[config.mk]
export PLATFORM = ihp-sg13g2
export DESIGN_NAME = sparse_mult_arbiter
export DESIGN_NICKNAME = d
export VERILOG_FILES = /design/src/rtl/sparse_mult_arbiter_pkg.sv /design/src/rtl/sparse_mult_tag_fifo.sv /design/src/rtl/sparse_mult_arbiter.sv
export SDC_FILE = /design/constraint.sdc
export NUM_CORES = 1
export LEC_CHECK = 0
export BUFFER_PORTS_ARGS = -buffer_cell sg13g2_buf_2
export CAP_MARGIN = 20
export CORE_AREA = 20 20 214 217
export DETAILED_ROUTE_END_ITERATION = 16
export DIE_AREA = 0 0 234 237
export PLACE_DENSITY = 0.67
export SETUP_SLACK_MARGIN = 0.3
export SLEW_MARGIN = 20
export SYNTH_ARGS = -nofsm -noshare
export SYNTH_HDL_FRONTEND = slang
export SYNTH_SLANG_ARGS = --single-unit
[constraint.sdc]
create_clock -name i_clock -period 1.5 [get_ports i_clock]
set_input_delay 0.45 -clock i_clock [delete_from_list [all_inputs] [get_ports i_clock]]
set_output_delay 0.45 -clock i_clock [all_outputs]
set_load 0.02 [all_outputs]
[src/rtl/sparse_mult_arbiter_pkg.sv]
// sparse_mult_arbiter_pkg: shared types, default sizes and round-robin helper for the sparse-multiply arbiter
package sparse_mult_arbiter_pkg;
  typedef enum logic {ST_IDLE, ST_STREAM} states_t;
  localparam int DEF_WIDTH     = 96;
  localparam int DEF_NUM_REQ   = 4;
  localparam int DEF_BLOCK_LEN = 11;
  localparam int DEF_TAG_DEPTH = 4;
  localparam int MAX_REQ       = 16;
  // scanning from farthest to nearest lets the nearest valid requester after last win
  function automatic logic [3:0] next_rr(input logic [MAX_REQ-1:0] valid, input logic [3:0] last, input int n);
    int idx;
    logic [3:0] w;
    w = last;
    for (int i = n; i >= 1; i--) begin
      idx = (int'(last) + i) % n;
      if (valid[idx]) w = 4'(idx);
    end
    return w;
  endfunction
endpackage

[src/rtl/sparse_mult_tag_fifo.sv]
// sparse_mult_tag_fifo: in-order FIFO of owner IDs for blocks granted to the engine but not yet answered
module sparse_mult_tag_fifo #(
  parameter int DEPTH = 4,
  parameter int IDW = 2,
  localparam int AW = DEPTH > 1 ? $clog2(DEPTH) : 1,
  localparam int CW = $clog2(DEPTH) + 1
) (
  input  logic           i_clock,
  input  logic           i_reset,
  input  logic           push,
  input  logic [IDW-1:0] din,
  input  logic           pop,
  output logic [IDW-1:0] head,
  output logic           empty,
  output logic [CW-1:0]  count
);
  logic [IDW-1:0] mem [DEPTH];
  logic [AW-1:0] wr_ptr, rd_ptr;
  logic do_push, do_pop;
  always_comb begin
    empty = count == '0;
    do_pop = pop && !empty;
    do_push = push && (count != CW'(DEPTH) || do_pop);
    head = empty ? '0 : mem[rd_ptr];
  end
  always_ff @(posedge i_clock) begin
    if (do_push) mem[wr_ptr] <= din;
  end
  always_ff @(posedge i_clock) begin
    if (i_reset) begin
      wr_ptr <= '0;
      rd_ptr <= '0;
      count <= '0;
    end else begin
      if (do_push) wr_ptr <= wr_ptr == AW'(DEPTH-1) ? '0 : wr_ptr + AW'(1);
      if (do_pop) rd_ptr <= rd_ptr == AW'(DEPTH-1) ? '0 : rd_ptr + AW'(1);
      count <= count + CW'(do_push) - CW'(do_pop);
    end
  end
endmodule

[src/rtl/sparse_mult_arbiter.sv]
// sparse_mult_arbiter: round-robin block scheduler sharing one sparse-multiply engine, tagging results with owner ID
module sparse_mult_arbiter
  import sparse_mult_arbiter_pkg::*;
#(
  parameter int WIDTH = DEF_WIDTH,
  parameter int NUM_REQ = DEF_NUM_REQ,
  parameter int BLOCK_LEN = DEF_BLOCK_LEN,
  parameter int TAG_DEPTH = DEF_TAG_DEPTH,
  localparam int IDW = NUM_REQ > 1 ? $clog2(NUM_REQ) : 1
) (
  input  logic                 i_clock,
  input  logic                 i_reset,
  input  logic [NUM_REQ*WIDTH-1:0] i_req_data,
  input  logic [NUM_REQ-1:0]   i_req_valid,
  output logic [NUM_REQ-1:0]   o_req_ready,
  output logic [WIDTH-1:0]     o_eng_data,
  output logic                 o_eng_valid,
  input  logic                 i_eng_ready,
  input  logic [WIDTH-1:0]     i_eng_data,
  input  logic                 i_eng_valid,
  output logic                 o_eng_ready,
  output logic [WIDTH-1:0]     o_res_data,
  output logic [IDW-1:0]       o_res_id,
  output logic                 o_res_valid,
  input  logic                 i_res_ready,
  output logic                 o_err
);
  localparam int CW = $clog2(TAG_DEPTH) + 1;
  localparam int BW = BLOCK_LEN > 1 ? $clog2(BLOCK_LEN) : 1;
  states_t state;
  logic [IDW-1:0] grant, last_grant, winner, head;
  logic [BW-1:0] beat_cnt;
  logic [CW-1:0] count;
  logic empty, can_grant, streaming, hs, pop;
  sparse_mult_tag_fifo #(.DEPTH(TAG_DEPTH), .IDW(IDW)) u_tags (
    .i_clock(i_clock),
    .i_reset(i_reset),
    .push(can_grant),
    .din(winner),
    .pop(pop),
    .head(head),
    .empty(empty),
    .count(count)
  );
  // full check uses the registered count, so a same-cycle pop never frees a slot for this grant
  always_comb begin
    winner = IDW'(next_rr(MAX_REQ'(i_req_valid), 4'(last_grant), NUM_REQ));
    can_grant = state == ST_IDLE && |i_req_valid && count < CW'(TAG_DEPTH);
    streaming = state == ST_STREAM;
    hs = streaming && i_req_valid[grant] && i_eng_ready;
    o_eng_valid = streaming && i_req_valid[grant];
    o_eng_data = streaming ? i_req_data[int'(grant)*WIDTH +: WIDTH] : '0;
    o_req_ready = streaming && i_eng_ready ? NUM_REQ'(1) << grant : '0;
    o_eng_ready = i_res_ready && !empty;
    o_res_valid = i_eng_valid && !empty;
    o_res_data = i_eng_data;
    o_res_id = head;
    pop = i_eng_valid && o_eng_ready;
  end
  always_ff @(posedge i_clock) begin
    if (i_reset) begin
      state <= ST_IDLE;
      grant <= '0;
      last_grant <= IDW'(NUM_REQ-1);
      beat_cnt <= '0;
      o_err <= 1'b0;
    end else begin
      if (i_eng_valid && empty) o_err <= 1'b1;
      case (state)
        ST_IDLE: if (can_grant) begin
          grant <= winner;
          last_grant <= winner;
          beat_cnt <= '0;
          state <= ST_STREAM;
        end
        ST_STREAM: if (hs) begin
          beat_cnt <= beat_cnt + BW'(1);
          if (beat_cnt == BW'(BLOCK_LEN-1)) state <= ST_IDLE;
        end
        default: state <= ST_IDLE;
      endcase
    end
  end
endmodule
==> results of run 1 <==
worst min-delay path by stage:
stage / endpoint / slack [ps] / depth (start not counted)
after detailed placement: o_err$_SDFFE_PP0P_ / 280 / 2
after global routing: o_err$_SDFFE_PP0P_ / 330 / 2
after floorplan: u_tags.mem[1][0]$_DFFE_PP_ / 300 / 1
after CTS: o_err$_SDFFE_PP0P_ / 290 / 2
final: o_err$_SDFFE_PP0P_ / 290 / 2
after global placement: o_err$_SDFFE_PP0P_ / 270 / 2
where the power goes:
| group | switching, mW | internal [mW] |
|---|---|---|
| Sequential | 0.0651 | 1.17 |
| Clock | 0.179 | 0.249 |
| Combinational | 1.07 | 1.88 |
cell usage after synthesis (all sizes together) (4+ instances only):
| master | number | area [um2] |
|---|---|---|
| a21oi | 11 | 99.8 |
| and2 | 104 | 943 |
| buf | 138 | 1220 |
| dfrbpq | 27 | 1320 |
| inv | 7 | 38.1 |
| mux2 | 9 | 163 |
| mux4 | 99 | 3770 |
| nand2 | 6 | 43.5 |
| nand3 | 7 | 63.5 |
| nor2 | 15 | 109 |
| nor3 | 12 | 131 |
| o21ai | 5 | 45.4 |
| or2 | 5 | 45.4 |
| xor2 | 4 | 58.1 |
what timing repair did:
action / in CTS / in global routing
setup endpoints to repair: 109 / 115
endpoints found under the hold margin: 0 / 0
pin swaps: 11 / 8
resized for setup: 110 / 35
setup buffers: 18 / 7
gates cloned: 0 / 0
hold buffers: 0 / 0
layer usage:
metal,wire (um),part of all wire [%]
Metal2,21600,52
Metal3,18400,44
Metal4,1350,3.3
Metal5,2,0.0048
final cells by class:
type / count / area, um2
Fill cell: 2304 / 22800
Timing Repair Buffer: 595 / 6880
Multi-Input combinational cell: 296 / 5890
Sequential cell: 27 / 1340
Tie cell: 27 / 196
Clock buffer: 5 / 118
Inverter: 7 / 39.9
Clock inverter: 1 / 5.44
state kept, by name, summed over array words and instances, names as in the netlist, named ones only:
name / count
o_err: 1
u_tags.count: 3
state: 1
u_tags.rd_ptr: 2
u_tags.mem: 8
grant: 2
last_grant: 2
beat_cnt: 4
u_tags.wr_ptr: 2
cell families (layout without fill, tap and decap cells):
group	after synthesis	after routing	synth area share, %
simple gates	160	160	17.6
other cells	1	27	0.0875
compound gates	21	21	2.52
flops	27	27	16.0
mux	108	108	47.5
buf+inv	145	608	15.1
xor+xnor	7	7	1.23
critical path, cell delays in order (launching register included):
cell	delay, ps
dfrbpq_2	210
buf_8	100
buf_16	70
buf_16	70
buf_8	70
mux4_1	220
and2_2	100
buf_8	80
==> impl_metrics.json, run 1 <==
{
  "drcViolationCount": 0,
  "tns_ps": -90.5,
  "routedWlPerCell_um": 43.1,
  "cts_max_level": 2,
  "row_count": 51,
  "num_antenna_cells": 0,
  "clock_path_buffers": 2,
  "fanout_violations": 0,
  "violations": "negative setup slack",
  "arrival_ps": 1080,
  "top_usage_layer": "Metal2",
  "final.setup.worst_slack_ps": -32.0,
  "die_height_um": 237,
  "syn_area_per_cell_um2": 17.7,
  "drt-initial-drc-count": 352,
  "first_global_vias": 6112,
  "vias": 5509,
  "crit_fanout": 8,
  "status": "finished, violations left",
  "grt_util_all_layers_pct": 9.20,
  "grtUsagemetal2_pct": 21.6,
  "period_minus_slack_ps": 1530,
  "io_buffers": 498,
  "rr_worst_depth": 7,
  "final-setup-viol-count": 8,
  "final-instance-count-excl-fill": 958,
  "placed_area_um2": 12800,
  "path_clk_slew_ps": 30,
  "worstSetupStartpoint": "grant[0]$_SDFFE_PP0P_",
  "hp-class": "flip-flop to flip-flop",
  "gr-usage-metal4_pct": 0.761,
  "cts_buffers": 5,
  "gp_congestion": 0.735,
  "grt_pass1_wl_um": 54700,
  "rsz0062_at_grt": "true",
  "grt-ovfl-total": 0,
  "final_common_cell": "buf_2",
  "syn_inst": 469,
  "clock.fmax_mhz": 653,
  "synth.cell_area_um2": 8290,
  "skew_ps": 1.51,
  "synth_seq_cells": 27,
  "clock_sinks": 27,
  "nets": 1448,
  "worst_setup_path_end_kind": "output port",
  "r2r_slack_ps": 310,
  "ant_nets": 0,
  "initial_core_util_pct": 22.2,
  "cap_violations": 0,
  "hold_slack_ps": 285,
  "clock_tree.root_cell": "buf_8",
  "cp.required_ps": 1050,
  "post-place-cells": 927,
  "yosysSeqAreaShare_pct": 16.0,
  "critical_path_class": "flip-flop to output port",
  "wirelength_um": 41300,
  "total_power_mw": 4.62,
  "p_per_area_nw_per_um2": 319,
  "final.period_utilization_pct": 102,
  "crit_end": "o_eng_data[50]",
  "pin_count": 691,
  "r2r_end": "beat_cnt[2]$_SDFFE_PP0P_",
  "pre_cts_ws_ps": -268,
  "dr.pass1.iters": 4,
  "timing.final.hold_violations": 0,
  "dp_hpwl_um": 36800,
  "relSlewSlack_pct": 91.6,
  "areaGrowthSynthToFinish_pct": 74.4,
  "insertion_delay_ps": 140,
  "worst_pin_slew_ps": 210,
  "yosysUniqueCellTypes": 29,
  "yosys_warnings": 1,
  "coreArea_um2": 37300,
  "slew_violations": 0,
  "via_per_inst": 5.75,
  "use_metal3_pct": 15.2,
  "die_w_um": 234,
  "synth_ff_type": "dfrbpq_1",
  "die_area_um2": 55500,
  "stdcell_area_um2": 14500,
  "cp-start-kind": "flip-flop",
  "p_leak_nw": 1580,
  "grt_antenna_before_repair": 0,
  "final_util_pct": 38.8,
  "worstHoldStart": "o_err$_SDFFE_PP0P_",
  "cts_tree": "built",
  "drive_gt1_share_pct": 68.6,
  "nWellTaps": 0,
  "grt_max_degree": 9,
  "ir_drop_mv": 5.91,
  "rr_startpoint": "grant[0]$_SDFFE_PP0P_",
  "final_cell_mix": "buf_2, mux4_1, buf_8, and2_2, buf_1"
}
(Power assumes the default switching activity.)
==> run 2: changes to the inputs <==
- SYNTH_HIERARCHICAL: not set -> 1
==> impl_metrics.json, run 2 <==
{
  "worst_pin_slew_ps": 228,
  "yosysMostFrequentCell": "buf_1",
  "grt_pass1_wl_um": 54200,
  "total_power_mw": 4.33,
  "die_w_um": 234,
  "clock_tree.root_cell": "buf_8",
  "yosysUniqueCellTypes": 33,
  "grt_util_all_layers_pct": 9.07,
  "relSlewSlack_pct": 90.9,
  "dp_hpwl_um": 38100,
  "cap_violations": 0,
  "crit_fanout": 8,
  "p_leak_nw": 1580,
  "multiInputGateArea_um2": 6030,
  "vias": 5558,
  "drt-initial-drc-count": 289,
  "ant_nets": 0,
  "synth_area_leaders": "mux4_1, dfrbpq_1, and2_1",
  "pin_count": 691,
  "num_antenna_cells": 0,
  "period_minus_slack_ps": 1530,
  "yosys_warnings": 4,
  "largest_register_ffs": 8,
  "yosysSeqAreaShare_pct": 15.8,
  "drive_gt1_share_pct": 68.0,
  "nets": 1470,
  "final_cell_mix": "buf_2, mux4_1, and2_2, buf_1, buf_8",
  "cts_buffers": 5,
  "yosys.area.top_type": "mux4_1",
  "die_area_um2": 55500,
  "path_clk_slew_ps": 30,
  "slew_violations": 0,
  "p_per_area_nw_per_um2": 300,
  "reg_top3": "u_tags/mem: 8 flops, beat_cnt: 4 flops, u_tags/count: 3 flops",
  "regMostFlops": "u_tags/mem",
  "critical_path_class": "flip-flop to output port",
  "fanout_violations": 0,
  "final.period_utilization_pct": 102,
  "synth_seq_cells": 27,
  "initial_core_util_pct": 22.4,
  "ir_drop_mv": 5.15,
  "rsz0062_at_grt": "true",
  "arrival_ps": 1080,
  "cp.required_ps": 1050,
  "nWellTaps": 0,
  "violations": "negative setup slack",
  "grt_antenna_before_repair": 0,
  "drcViolationCount": 0,
  "skew_ps": 3.07,
  "clock_sinks": 27,
  "grt-ovfl-total": 0,
  "timing.final.hold_violations": 0,
  "final_common_cell": "buf_2",
  "dr.pass1.iters": 6,
  "row_count": 51,
  "wirelength_um": 41900,
  "status": "finished, violations left",
  "clock_path_buffers": 2,
  "first_global_vias": 6038,
  "synthTopCellsByCount": "buf_1, and2_1, mux4_1",
  "synth_ff_type": "dfrbpq_1",
  "synth.cell_area_um2": 8350,
  "hp-class": "flip-flop to flip-flop",
  "final-setup-viol-count": 20,
  "cts_tree": "built",
  "routedWlPerCell_um": 42.7,
  "worst_setup_path_end_kind": "output port",
  "synth_top_area_share_pct": 45.2,
  "areaGrowthSynthToFinish_pct": 72.8,
  "clock.fmax_mhz": 654,
  "insertion_delay_ps": 150,
  "regArea_um2": 1330,
  "grt_max_degree": 9,
  "io_buffers": 498,
  "syn_inst": 475,
  "via_per_inst": 5.67,
  "die_height_um": 237,
  "coreArea_um2": 37300,
  "final.setup.worst_slack_ps": -29.2,
  "gp_congestion": 0.661,
  "cts_max_level": 2,
  "cp-start-kind": "flip-flop",
  "tns_ps": -228,
  "syn_area_per_cell_um2": 17.6,
  "fillers": 2310
}
==> run 2: timing repair <==
item,in CTS,in global routing
endpoints found under the setup margin,125,127
hold buffers,0,0
gates resized for setup,89,35
setup buffers,11,7
pin swaps,8,9
==> run 2: cells by family (layout without fill, tap and decap cells) <==
logic type,after synthesis,in the layout,share of synthesized area (%)
xor gates and xnor gates,6,6,1.04
other,2,27,0.174
DFF,27,27,15.8
muxes,108,108,47.3
buffers and inverters,141,621,14.4
AOI/OAI and AO/OA,24,24,2.80
and+or+nand+nor,167,167,18.4
==> run 2: where the power goes <==
group	internal [mW]	switching (mW)
logic	1.70	0.998
registers	1.15	0.0569
clock network	0.248	0.170
total	3.10	1.23
==> run 2: per-stage QoR <==
stage          utilization (%)  cells  setup slack, ps  hold WS, ps  area, um2
2_1_floorplan                -    500             16.3          272       8970
3_3_place_gp              34.9    953             28.1          275      13000
3_5_place_dp              35.0    956             -315          281      13000
4_1_cts                   37.7    973            -54.7          290      14100
5_1_grt                   38.7    980             -102          313      14400
6_report                  38.7    980            -29.2          289      14400
==> run 2: metal layers <==
metal	routed length, um	share of wire (%)	global-route usage [%]	up-vias
Metal5	0	0	0	-
Metal4	650	1.6	0.264	0
Metal3	21300	51	17.0	113
Metal2	19900	47	19.2	2675
Metal1	-	-	-	2770
==> run 2: final cells by class <==
class                      count  share of cell area [%]
multi-input combinational    305                    41.8
inverter                       7                   0.390
clock buffer                   5                   0.818
tie                           27                    1.36
clock inverter                 1                  0.0377
sequential                    27                    9.23
timing repair buffer         608                    46.4
==> run 2: worst max-delay path: stages, from the launching register on <==
cell and delay [ps]:
dfrbpq_2 200, buf_8 100, buf_16 90, buf_16 80, mux4_1 250, and2_2 110, buf_2 100
==> run 2: final timing paths <==
kind,startpoint,endpoint,slack [ps],depth (start not counted)
worst max-delay path,grant[0]$_SDFFE_PP0P_,o_eng_data[70],-30,6
worst min-delay path,o_err$_SDFFE_PP0P_,o_err$_SDFFE_PP0P_,290,2
worst max register to register,u_tags/count[2]$_SDFF_PP0_,u_tags/mem[3][1]$_DFFE_PP_,210,7
worst min register to register,o_err$_SDFFE_PP0P_,o_err$_SDFFE_PP0P_,290,2
